**src/rtl/filter_ctrl_pkg.sv**
```systemverilog
// Shared types and constants for the IIR filter sequencer/config controller.
package filter_ctrl_pkg;

    localparam int unsigned CFG_ADDR_W = 2;

    typedef enum logic [1:0] {
        RUN    = 2'd0,
        DRAIN  = 2'd1,
        UPDATE = 2'd2
    } state_t;

    localparam logic [CFG_ADDR_W-1:0] ADDR_A1     = 2'd0;
    localparam logic [CFG_ADDR_W-1:0] ADDR_B1     = 2'd1;
    localparam logic [CFG_ADDR_W-1:0] ADDR_B0     = 2'd2;
    localparam logic [CFG_ADDR_W-1:0] ADDR_COMMIT = 2'd3;

endpackage

```
**src/rtl/filter_ctrl_if.sv**
```systemverilog
// Sample source, filter and config port signals of filter_ctrl.
// master = controller side, slave = surrounding environment.
interface filter_ctrl_if #(
    parameter int unsigned NB = 11
) ();
    import filter_ctrl_pkg::*;

    logic [NB-1:0]         S_DIN;
    logic                  S_VIN;
    logic                  S_RDY;
    logic [NB-1:0]         F_DIN;
    logic                  F_VIN;
    logic                  F_VOUT;
    logic                  F_RST_n;
    logic [NB-1:0]         A1;
    logic [NB-1:0]         B1;
    logic [NB-1:0]         B0;
    logic                  CFG_WE;
    logic [CFG_ADDR_W-1:0] CFG_ADDR;
    logic [NB-1:0]         CFG_WDATA;
    logic                  CFG_BUSY;
    logic                  ERR;

    modport master (
        input  S_DIN, S_VIN, F_VOUT, CFG_WE, CFG_ADDR, CFG_WDATA,
        output S_RDY, F_DIN, F_VIN, F_RST_n, A1, B1, B0, CFG_BUSY, ERR
    );

    modport slave (
        output S_DIN, S_VIN, F_VOUT, CFG_WE, CFG_ADDR, CFG_WDATA,
        input  S_RDY, F_DIN, F_VIN, F_RST_n, A1, B1, B0, CFG_BUSY, ERR
    );

endinterface

```
**src/rtl/inflight_cnt.sv**
```systemverilog
// Up/down counter of samples inside the filter, saturating at LAT+1,
// with a combinational flag for a decrement seen while already empty.
module inflight_cnt #(
    parameter  int unsigned LAT = 2,
    localparam int unsigned W   = $clog2(LAT + 2)
) (
    input  logic         clk,
    input  logic         rst,
    input  logic         clr,
    input  logic         inc,
    input  logic         dec,
    output logic [W-1:0] count,
    output logic         underflow_c
);

    localparam logic [W-1:0] MAXV = W'(LAT + 1);

    assign underflow_c = dec & ~inc & (count == '0);

    always_ff @(posedge clk) begin
        if (rst || clr) begin
            count <= '0;
        end else if (inc && !dec && (count != MAXV)) begin
            count <= count + W'(1);
        end else if (dec && !inc && (count != '0)) begin
            count <= count - W'(1);
        end
    end

endmodule

```
**src/rtl/filter_ctrl.sv**
```systemverilog
// Forwards samples to the IIR filter through one register stage and swaps
// shadow coefficients in atomically after stalling the source and draining.
module filter_ctrl #(
    parameter int unsigned NB         = 11,
    parameter int unsigned LAT        = 2,
    parameter int unsigned TMO        = 16,
    parameter bit          CLR_ON_UPD = 1'b1
) (
    input  logic           CLK,
    input  logic           RST,
    filter_ctrl_if.master  bus
);
    import filter_ctrl_pkg::*;

    localparam int unsigned CNT_W = $clog2(LAT + 2);
    localparam int unsigned DRN_W = (TMO > 1) ? $clog2(TMO) : 1;

    state_t            state;
    logic [NB-1:0]     sh_a1;
    logic [NB-1:0]     sh_b1;
    logic [NB-1:0]     sh_b0;
    logic [DRN_W-1:0]  drain_cnt;
    logic [CNT_W-1:0]  inflight;
    logic              underflow_c;
    logic              accept_c;
    logic              drained_c;
    logic              timeout_c;
    logic              cnt_clr_c;

    assign bus.S_RDY    = (state == RUN) & ~RST;
    assign bus.CFG_BUSY = (state != RUN);
    // Filter reset follows RST, plus a one-cycle clear pulse during UPDATE.
    assign bus.F_RST_n  = ~RST & ~((state == UPDATE) & CLR_ON_UPD);

    assign accept_c  = bus.S_VIN & bus.S_RDY;
    assign drained_c = ~bus.F_VIN & (inflight == '0);
    assign timeout_c = (drain_cnt == DRN_W'(TMO - 1));
    assign cnt_clr_c = (state == DRAIN) & timeout_c & ~drained_c;

    inflight_cnt #(
        .LAT (LAT)
    ) u_inflight (
        .clk         (CLK),
        .rst         (RST),
        .clr         (cnt_clr_c),
        .inc         (bus.F_VIN),
        .dec         (bus.F_VOUT),
        .count       (inflight),
        .underflow_c (underflow_c)
    );

    always_ff @(posedge CLK) begin
        if (RST) begin
            state     <= RUN;
            bus.F_VIN <= 1'b0;
            bus.F_DIN <= '0;
            bus.A1    <= '0;
            bus.B1    <= '0;
            bus.B0    <= '0;
            bus.ERR   <= 1'b0;
            sh_a1     <= '0;
            sh_b1     <= '0;
            sh_b0     <= '0;
            drain_cnt <= '0;
        end else begin
            bus.F_VIN <= accept_c;
            if (accept_c) begin
                bus.F_DIN <= bus.S_DIN;
            end
            if (underflow_c) begin
                bus.ERR <= 1'b1;
            end

            case (state)
                RUN: begin
                    if (bus.CFG_WE) begin
                        case (bus.CFG_ADDR)
                            ADDR_A1:     sh_a1 <= bus.CFG_WDATA;
                            ADDR_B1:     sh_b1 <= bus.CFG_WDATA;
                            ADDR_B0:     sh_b0 <= bus.CFG_WDATA;
                            ADDR_COMMIT: begin
                                state     <= DRAIN;
                                drain_cnt <= '0;
                            end
                        endcase
                    end
                end

                // Wait for the filter to empty; give up after TMO cycles.
                DRAIN: begin
                    if (bus.CFG_WE) begin
                        bus.ERR <= 1'b1;
                    end
                    drain_cnt <= drain_cnt + DRN_W'(1);
                    if (drained_c) begin
                        state <= UPDATE;
                    end else if (timeout_c) begin
                        state   <= UPDATE;
                        bus.ERR <= 1'b1;
                    end
                end

                UPDATE: begin
                    if (bus.CFG_WE) begin
                        bus.ERR <= 1'b1;
                    end
                    bus.A1 <= sh_a1;
                    bus.B1 <= sh_b1;
                    bus.B0 <= sh_b0;
                    state  <= RUN;
                end

                default: state <= RUN;
            endcase
        end
    end

endmodule

```
**src/flat_wrapper.sv**
```systemverilog
// flat-port wrapper written by rule: the top's interface ports become plain ports
module filter_ctrl_flat import filter_ctrl_pkg::*;
#(
    parameter int unsigned NB         = 11,
    parameter int unsigned LAT        = 2,
    parameter int unsigned TMO        = 16,
    parameter bit          CLR_ON_UPD = 1'b1
)
  (CLK, RST, bus_S_DIN, bus_S_VIN, bus_F_VOUT, bus_CFG_WE, bus_CFG_ADDR, bus_CFG_WDATA, bus_S_RDY, bus_F_DIN, bus_F_VIN, bus_F_RST_n, bus_A1, bus_B1, bus_B0, bus_CFG_BUSY, bus_ERR);
  filter_ctrl_if #(.NB(NB)) bus_i ();
  input  logic CLK;
  input  logic RST;
  input wire logic [$bits(bus_i.S_DIN)-1:0] bus_S_DIN;
  input wire logic [$bits(bus_i.S_VIN)-1:0] bus_S_VIN;
  input wire logic [$bits(bus_i.F_VOUT)-1:0] bus_F_VOUT;
  input wire logic [$bits(bus_i.CFG_WE)-1:0] bus_CFG_WE;
  input wire logic [$bits(bus_i.CFG_ADDR)-1:0] bus_CFG_ADDR;
  input wire logic [$bits(bus_i.CFG_WDATA)-1:0] bus_CFG_WDATA;
  output wire logic [$bits(bus_i.S_RDY)-1:0] bus_S_RDY;
  output wire logic [$bits(bus_i.F_DIN)-1:0] bus_F_DIN;
  output wire logic [$bits(bus_i.F_VIN)-1:0] bus_F_VIN;
  output wire logic [$bits(bus_i.F_RST_n)-1:0] bus_F_RST_n;
  output wire logic [$bits(bus_i.A1)-1:0] bus_A1;
  output wire logic [$bits(bus_i.B1)-1:0] bus_B1;
  output wire logic [$bits(bus_i.B0)-1:0] bus_B0;
  output wire logic [$bits(bus_i.CFG_BUSY)-1:0] bus_CFG_BUSY;
  output wire logic [$bits(bus_i.ERR)-1:0] bus_ERR;
  assign bus_i.S_DIN = bus_S_DIN;
  assign bus_i.S_VIN = bus_S_VIN;
  assign bus_i.F_VOUT = bus_F_VOUT;
  assign bus_i.CFG_WE = bus_CFG_WE;
  assign bus_i.CFG_ADDR = bus_CFG_ADDR;
  assign bus_i.CFG_WDATA = bus_CFG_WDATA;
  assign bus_S_RDY = bus_i.S_RDY;
  assign bus_F_DIN = bus_i.F_DIN;
  assign bus_F_VIN = bus_i.F_VIN;
  assign bus_F_RST_n = bus_i.F_RST_n;
  assign bus_A1 = bus_i.A1;
  assign bus_B1 = bus_i.B1;
  assign bus_B0 = bus_i.B0;
  assign bus_CFG_BUSY = bus_i.CFG_BUSY;
  assign bus_ERR = bus_i.ERR;
  filter_ctrl #(.NB(NB), .LAT(LAT), .TMO(TMO), .CLR_ON_UPD(CLR_ON_UPD)) u_core (.CLK(CLK), .RST(RST), .bus(bus_i));
endmodule
```
**config.mk**
```make
export PLATFORM = ihp-sg13g2
export DESIGN_NAME = filter_ctrl_flat
export DESIGN_NICKNAME = d
export VERILOG_FILES = /design/src/rtl/filter_ctrl_pkg.sv /design/src/rtl/filter_ctrl_if.sv /design/src/rtl/inflight_cnt.sv /design/src/rtl/filter_ctrl.sv /design/src/flat_wrapper.sv
export SDC_FILE = /design/constraint.sdc
export NUM_CORES = 1
export LEC_CHECK = 0
export BUFFER_PORTS_ARGS = -buffer_cell sg13g2_buf_2
export CAP_MARGIN = 20
export CORE_MARGIN = 20
export CORE_UTILIZATION = 55
export DETAILED_ROUTE_END_ITERATION = 12
export PLACE_DENSITY = 0.82
export REMOVE_ABC_BUFFERS = 1
export SLEW_MARGIN = 20
export SYNTH_ARGS = -nofsm -noshare
export SYNTH_HDL_FRONTEND = slang
export SYNTH_SLANG_ARGS = --single-unit
```
**constraint.sdc**
```tcl
create_clock -name CLK -period 1.13 [get_ports CLK]
set_input_delay 0.113 -clock CLK [delete_from_list [all_inputs] [get_ports CLK]]
set_output_delay 0.113 -clock CLK [all_outputs]
set_load 0.05 [all_outputs]
```
==> results of run 1 <==
-- stage by stage --
stage               total power [µW]  setup TNS, ps  util [%]  cell area [µm²]
floorplan                       4560         -12380         -             7360
global placement                4710              0      70.6             8360
detailed placement              4720              0      70.6             8360
CTS                             6640              0      78.2             9260
global route                    6820          -7.56      78.5             9290
finish                          6630              0      78.5             9290
-- layout make-up --
class	count	area [µm²]	area share [%]
clock buffers	17	392	4.22
clock inverters	9	49.0	0.527
inverters	7	39.9	0.430
multi-input cells	262	2440	26.2
flip-flops and latches	87	4260	45.9
tie cells	87	631	6.80
repair buffers	144	1480	15.9
-- worst max-delay path by stage --
| stage | end | depth (start not counted) | slack [ps] |
|---|---|---|---|
| after CTS | bus_F_RST_n | 5 | 2 |
| final | bus_F_RST_n | 5 | 70 |
| after detailed placement | u_core.bus.A1[6] | 6 | 80 |
| after floorplan | bus_F_RST_n | 3 | -340 |
| after global placement | u_core.sh_b0[1] | 5 | 140 |
| after global routing | bus_S_RDY | 4 | -8 |
-- flip-flops by register name (all words and copies together) (netlist names) --
signal and flops:
u_core.drain_cnt 4, u_core.bus.F_VIN 1, u_core.bus.F_DIN 11, u_core.bus.B0 11, u_core.sh_a1 11, u_core.sh_b0 11
u_core.bus.A1 11, u_core.state 2, u_core.bus.B1 11, u_core.sh_b1 11, u_core.bus.ERR 1, u_core.u_inflight.count 2
-- cells in the final DEF (no fill, tap or decap), types with 3 or more instances in the layout --
master | netlist | routed
nor4_1 | 3 | 3
inv_1 | 6 | 15
tiehi | 1 | 87
o21ai_1 | 3 | 3
nor2b_1 | 24 | 24
buf_2 | 2 | 86
nand2b_1 | 4 | 4
mux2_1 | 24 | 24
a21oi_1 | 61 | 61
nand2_1 | 111 | 111
buf_8 | 0 | 18
buf_1 | 19 | 29
dlygate4sd3_1 | 0 | 26
dfrbpq_1 | 87 | 86
nor2_2 | 1 | 4
nor2_1 | 9 | 6
nand4_1 | 3 | 3
nor3_1 | 6 | 6
-- cells by family after synthesis --
logic type	count (synthesis)	share of synthesized area (%)
mux	24	6.29
xor+xnor	1	0.210
other cells	1	0.105
flops	87	61.6
buf+inv	30	3.25
compound gates	66	8.76
simple gates	171	19.8
-- per-layer routing --
metal,up-vias,global-route usage [%],part of all wire [%]
Metal5,-,0,0
Metal4,0,0.177,2.6
Metal3,72,11.4,39
Metal2,1415,23.1,58
Metal1,1698,-,-
-- timing repair --
| item | in CTS | in global routing |
|---|---|---|
| endpoints found under the hold margin | 34 | 0 |
| hold buffers | 26 | 0 |
| setup buffers | 0 | 1 |
| resized for setup | 6 | 6 |
| pin swaps | 0 | 0 |
| endpoints found under the setup margin | 2 | 12 |
| gates cloned | 0 | 0 |
-- critical path: cells and delay by family --
family                 cells  cell delay [ps]
buffers and inverters      4              750
and+or+nand+nor            1              100
-- power by group through the flow --
stage          logic [µW]  clock network, µW  registers [µW]
3_3_place_gp          376                  0            4330
3_5_place_dp          386                  0            4340
5_1_grt               502               2020            4300
4_1_cts               449               1900            4290
2_1_floorplan         168                  0            4390
6_report              466               1870            4290
==> impl_metrics.toml, run 1 <==
[clock_tree]
clk_pin_slew_ps = 30
numCtsBuffers = 17
cts_tree = "done"
clock_path_buffers = 2
clkSinkCount = 87
clock_latency_ps = 340
htreeDepth = 4
cts_root_buf = "buf_4"

[critical_path]
end_kind = "output pin"
slowest_delay_ps = 360
regToRegSetupSlack_ps = 90
critPathKind = "in -> out"
crit_required_ps = 1020
r2r_start = "u_core.state[1]"
cp_cell_sequence = "dlygate4sd3_1 > buf_2 > buf_1 > nor2_2 > buf_8"
crit_path_start_kind = "primary input"
r2r_end = "u_core.sh_b0[0]"
crit_start = "RST"
cp_max_fo = 7
ff2ff_path_depth = 5
crit_arrival_ps = 950
cp_slowest_cell = "dlygate4sd3_1"

[power]
worst_ir_drop_vdd_uv = 12200
internal-power_uw = 5560
power_leakage_uw = 0.218
clkPwrFrac_pct = 28.2
power_frac_seq_pct = 64.8
p_switching_uw = 1070
p_sw_share_pct = 16.2
powerDensity_nw_per_um2 = 714
combPwrFrac_pct = 7.0

[routing]
dr_total_vias = 3185
postRouteAntennaNets = 0
wl_metal4_um = 366
vias_per_cell = 5.20
drc = 0
drtIter0Drc = 196
wl_um = 13900
firstDrtPassIters = 4
metal3_wirelength_um = 5410
wl_metal2_um = 8110
wl_per_cell_um = 22.7

[sta]
timing.final.crit_period_ps = 1060
finalClockSkew_ps = 2.75
slew_viol_final = 0
drv_fanout = 1
slew_headroom_pct = 91.6
max_freq_mhz = 942
setup_slack_ps = 68.2
setup_violations = 0
whs_ps = 16.3
final_hold_viol_count = 0
rsz0062_at_grt = "yes"
worstMarginPinSlew_ps = 210
fin_crit_sh_pct = 94.0

[synthesis]
yosysTopAreaCell = "dfrbpq_1"
yosysTopAreaCellShare_pct = 61.6
synth_common_cells = "nand2_1, dfrbpq_1, a21oi_1, mux2_1, nor2b_1"
ys_seq_area_share_pct = 61.6
synth_area_per_cell_um2 = 18.2
ys_top_cells_by_area = "dfrbpq_1, nand2_1, a21oi_1, mux2_1, nor2b_1"
ys_types = 29
synth_ff_type = "dfrbpq_1"
ys_ff_latch = 87
synth.most_common_cell = "nand2_1"
synthCells = 380
syn_area_um2 = 6920
yosysWarnings = 1

[floorplanning]
io_pins = 78
die_area_um2 = 23200
die_width_um = 152
n_tap_cell = 0
rows = 28
coreArea_um2 = 11800
start_util_pct = 58.5
fp.dieH_um = 152

[cells_and_area]
fin_nets = 635
instances_no_fill = 613
fillCellCount = 494
drive_above_1_share_pct = 18.4
area_growth_pct = 34.2
diodes = 0

[placement]
place_ws_ps = 79.5
gp_congestion = 0.557
port_buffers = 77
hpwl_um = 10400
dp.cells = 560

[hold_path]
whs_path_depth = 3
holdPathEnd = "u_core.state[0]"
hold_path_class = "in -> reg"
holdCritStartpoint = "bus_CFG_ADDR[1]"

[grt]
first_global_vias = 3288
grt_use_total_pct = 8.29
antenna_found_initial = 0
grt_pass1_wl_um = 21600
grt_max_degree = 17
overflow = 0

[status]
outcome = "complete, but fails checks"
violations = "fanout limit"

[job]
cap_violations = 0
Note: power is estimated with default switching activity, not from simulation.
==> inputs of run 2 (changes only) <==
- BUFFER_PORTS_ARGS: -buffer_cell sg13g2_buf_2 -> -buffer_cell sg13g2_buf_1
- PLACE_DENSITY: 0.82 -> default
- PLACE_DENSITY_LB_ADDON: default -> 0.15
==> run 2 against run 1 <==
Net effect:
- setup slack lost 8.9 ps
- clock power about the same
- sequential cell count is the same
- combinational power shrank 4%
- via count decreased by 1.4%
- critical path type is now reg -> out
- maximum frequency shrank 0.83%
- count of clock-buffer cells in the layout is the same
- the flow still finishes with violations (fanout limit)
- largest cell class unchanged
==> impl_metrics.toml, run 2 (synthesis gave the netlist of run 1 again) <==
[clock_tree]
cts_tree = "done"
numCtsBuffers = 17
clock_latency_ps = 330
postCtsSetupRepairBufs = 0
cts_root_buf = "buf_4"
clk_pin_slew_ps = 30
clock_path_buffers = 2
clkSinkCount = 87
htreeDepth = 4

[routing]
dr_total_vias = 3142
firstDrtPassIters = 4
vias_per_cell = 5.13
drtIter0Drc = 210
drc = 0
wl_per_cell_um = 21.8
postRouteAntennaNets = 0
wl_um = 13300

[sta]
whs_ps = 28.2
rsz0062_at_grt = "no"
worstMarginPinSlew_ps = 233
setup_slack_ps = 59.4
finalSetupTns_ps = 0
drv_fanout = 1
max_freq_mhz = 934
finalClockSkew_ps = 3.00
slew_headroom_pct = 90.7
fin_crit_sh_pct = 94.7
setup_violations = 0
slew_viol_final = 0
timing.final.crit_period_ps = 1070
final_hold_viol_count = 0

[grt]
grt_pass1_wl_um = 21100
grt_max_degree = 17
grt_use_total_pct = 7.97
first_global_vias = 3250
antenna_found_initial = 0
overflow = 0

[job]
cap_violations = 0

[floorplanning]
start_util_pct = 58.5
coreArea_um2 = 11800
n_tap_cell = 0
die_width_um = 152
die_area_um2 = 23200
io_pins = 78
fp.dieH_um = 152
rows = 28

[placement]
hpwl_um = 10100
gp_congestion = 0.534
port_buffers = 77
place_ws_ps = 39.7

[cells_and_area]
layout_commonest_cell = "nand2_1"
diodes = 0
drive_above_1_share_pct = 6.05
fin_nets = 634
area_growth_pct = 32.6
final_cell_mix = "nand2_1, buf_1, tiehi, dfrbpq_1, a21oi_1"

[critical_path]
crit_path_start_kind = "register"
cp_max_fo = 7
ff2ff_path_depth = 6
crit_required_ps = 1020
critPathKind = "reg -> out"
crit_arrival_ps = 960
end_kind = "output pin"

[power]
worst_ir_drop_vdd_uv = 33900
power_leakage_uw = 0.218
powerDensity_nw_per_um2 = 720

[hold_path]
hold_path_class = "in -> reg"
whs_path_depth = 3

[status]
outcome = "complete, but fails checks"
violations = "fanout limit"
-- run 2: changes by cell type in the layout (fill, tap and decap cells not counted) --
cell	previous run	this run
dlygate4sd3_1	26	23
buf_2	86	6
buf_1	29	107
buf_8	18	22
-- run 2: critical path: stages, from the launching register on --
cell	delay [ps]
dfrbpq_1	200
buf_2	120
nor2_2	60
buf_8	90
nor2_2	70
buf_8	100
-- run 2: stage by stage --
step,instances,util (%),cell area [µm²],power (µW)
after detailed placement,563,70.2,8310,4720
after CTS,612,77.3,9160,6640
final,612,77.5,9180,6610
after global routing,612,77.5,9180,6790
after global placement,562,70.1,8300,4710
after floorplan,443,-,7360,4560
-- run 2: report_power, final --
| part | switching [µW] | internal [µW] |
|---|---|---|
| registers | 29.5 | 4260 |
| logic | 258 | 189 |
| clock network | 778 | 1090 |
-- run 2: final cells by class --
| class | count | area (µm²) |
|---|---|---|
| flip-flops and latches | 87 | 4260 |
| fillers | 513 | 2660 |
| multi-input cells | 262 | 2440 |
| repair buffers | 143 | 1360 |
| tie cells | 87 | 631 |
| clock buffers | 17 | 392 |
| clock inverters | 9 | 49.0 |
| inverters | 7 | 39.9 |
-- run 2: final timing paths --
path	slack [ps]	to	startpoint
worst max-delay path	60	bus_F_RST_n	u_core.state[0]
worst min-delay path	30	u_core.state[0]	bus_CFG_WE
worst max register to register	70	u_core.sh_b1[3]	u_core.state[1]
worst min register to register	290	u_core.bus.A1[8]	u_core.sh_a1[8]
-- run 2: layer usage --
metal,vias up,share of wire (%),GRT usage (%),wire (µm)
Metal5,-,0,0,0
Metal4,0,2.8,0.0197,378
Metal3,62,41,11.4,5450
Metal2,1383,56,21.7,7500
Metal1,1697,-,-,-
-- run 2: what timing repair did --
| item | 4_1_cts | 5_1_grt |
|---|---|---|
| endpoints found under the setup margin | 2 | 14 |
| hold endpoints to repair | 33 | 0 |
| hold buffers | 23 | 0 |
| resized for setup | 7 | 5 |
==> inputs of run 3 (changes only) <==
- PLACE_DENSITY: default -> 0.81
- PLACE_DENSITY_LB_ADDON: 0.15 -> default
==> run 3 against run 2 <==
Net effect:
- the run still ends with fanout limit unresolved
- global-route usage is 0.081 points higher
- design area hardly changed
- power is 0.23% lower
- final cell count is 0.49% higher
- non-clock buffer count is 3 higher
- critical endpoint is now bus_S_RDY
- largest cell class unchanged
==> impl_metrics.toml, run 3 (synthesis gave the netlist of run 1 again) <==
[clock_tree]
cts_root_buf = "buf_4"
numCtsBuffers = 17
cts_tree = "done"
clkSinkCount = 87
clk_pin_slew_ps = 30
htreeDepth = 4
clock_latency_ps = 330
clock_path_buffers = 2

[cells_and_area]
drive_above_1_share_pct = 6.02
diodes = 0
design_area_um2 = 9170
fin_nets = 637
post-route-util_pct = 77.4
area_growth_pct = 32.5
final_cell_mix = "nand2_1, buf_1, tiehi, dfrbpq_1, a21oi_1"
layout_commonest_cell = "nand2_1"

[power]
p_sw_share_pct = 16.0
powerDensity_nw_per_um2 = 719
power_leakage_uw = 0.228
internal-power_uw = 5540
power_frac_seq_pct = 65.1
combPwrFrac_pct = 6.7
worst_ir_drop_vdd_uv = 15200
power_uw = 6590
p_switching_uw = 1060
clkPwrFrac_pct = 28.2

[grt]
grt_pass1_wl_um = 21000
grt_max_degree = 17
antenna_found_initial = 0
first_global_vias = 3239
grt_use_total_pct = 8.05
overflow = 0

[critical_path]
crit_arrival_ps = 940
critPathCapture = "bus_S_RDY"
cp_max_fo = 6
end_kind = "output pin"
r2r_end = "u_core.sh_b0[3]"
crit_path_start_kind = "register"
critPathKind = "reg -> out"
r2r_start = "u_core.state[0]"
crit_start = "u_core.state[0]"
regToRegSetupSlack_ps = 80
ff2ff_path_depth = 5
crit_required_ps = 1020

[placement]
hpwl_um = 10100
gp_congestion = 0.557
port_buffers = 77
place_area_um2 = 8300

[sta]
fin_crit_sh_pct = 93.2
setup_violations = 0
whs_ps = 23.5
slew_headroom_pct = 90.1
timing.final.crit_period_ps = 1050
rsz0062_at_grt = "no"
drv_fanout = 1
final_hold_viol_count = 0
worstMarginPinSlew_ps = 249
max_freq_mhz = 949
slew_viol_final = 0
finalClockSkew_ps = 3.08

[routing]
postRouteAntennaNets = 0
dr_total_vias = 3141
wl_um = 13300
wl_per_cell_um = 21.6
drtIter0Drc = 204
drc = 0
firstDrtPassIters = 7
vias_per_cell = 5.11

[floorplanning]
start_util_pct = 58.5
fp.dieH_um = 152
die_area_um2 = 23200
io_pins = 78
coreArea_um2 = 11800
die_width_um = 152
n_tap_cell = 0
rows = 28

[hold_path]
hold_path_class = "in -> reg"

[job]
cap_violations = 0

[status]
outcome = "complete, but fails checks"
violations = "fanout limit"
[run 3: changes by cell type in the layout (fill, tap and decap cells not counted)]
cell	previous run	this run
buf_1	107	109
nor2_1	6	7
buf_2	6	9
nor2_2	4	3
buf_8	22	20
[run 3: worst max-delay path, cell delays in order, from the launching register on]
cell      delay (ps)
dfrbpq_1         210
nor2_2           100
inv_2             80
nor2_2           110
buf_8            120
[run 3: worst min path at each step]
stage	start	end	slack [ps]	cells after the start
after floorplan	RST	u_core.bus.A1[0]	170	1
final	bus_CFG_WE	u_core.state[0]	20	3
after CTS	bus_CFG_WE	u_core.state[0]	20	3
after detailed placement	u_core.sh_b1[9]	u_core.bus.B1[9]	290	2
after global routing	bus_CFG_WE	u_core.state[0]	20	3
after global placement	u_core.sh_a1[0]	u_core.bus.A1[0]	280	2
[run 3: power by group through the flow]
stage	combinational, µW	sequential (µW)	clock (µW)
6_report	441	4290	1860
5_1_grt	478	4300	2000
4_1_cts	425	4290	1900
3_5_place_dp	374	4340	0
3_3_place_gp	365	4330	0
2_1_floorplan	168	4390	0
[run 3: metrics by stage]
| step | setup TNS, ps | worst slack, ps | instances |
|---|---|---|---|
| detailed placement | 0 | 79.0 | 564 |
| global route | 0 | 7.71 | 615 |
| global placement | 0 | 117 | 564 |
| floorplan | -12380 | -345 | 443 |
| finish | 0 | 76.6 | 615 |
| CTS | 0 | 12.9 | 613 |
[run 3: final cells by class]
class	count	area, µm²
Clock buffer	17	392
Clock inverter	9	49.0
Fill cell	473	2670
Inverter	7	39.9
Multi-Input combinational cell	262	2430
Sequential cell	87	4260
Tie cell	87	631
Timing Repair Buffer	146	1360
[run 3: metal layers]
metal / global-route usage, % / routed length, µm / up-vias
Metal1: - / - / 1703
Metal2: 21.6 / 7490 / 1364
Metal3: 11.8 / 5450 / 72
Metal4: 0 / 344 / 2
Metal5: 0 / 5 / -
[run 3: repair_timing]
item | in CTS | in global routing
endpoints found under the hold margin | 34 | 0
hold buffers | 23 | 0
endpoints found under the setup margin | 2 | 9
setup buffers | 0 | 2
gates resized for setup | 3 | 5
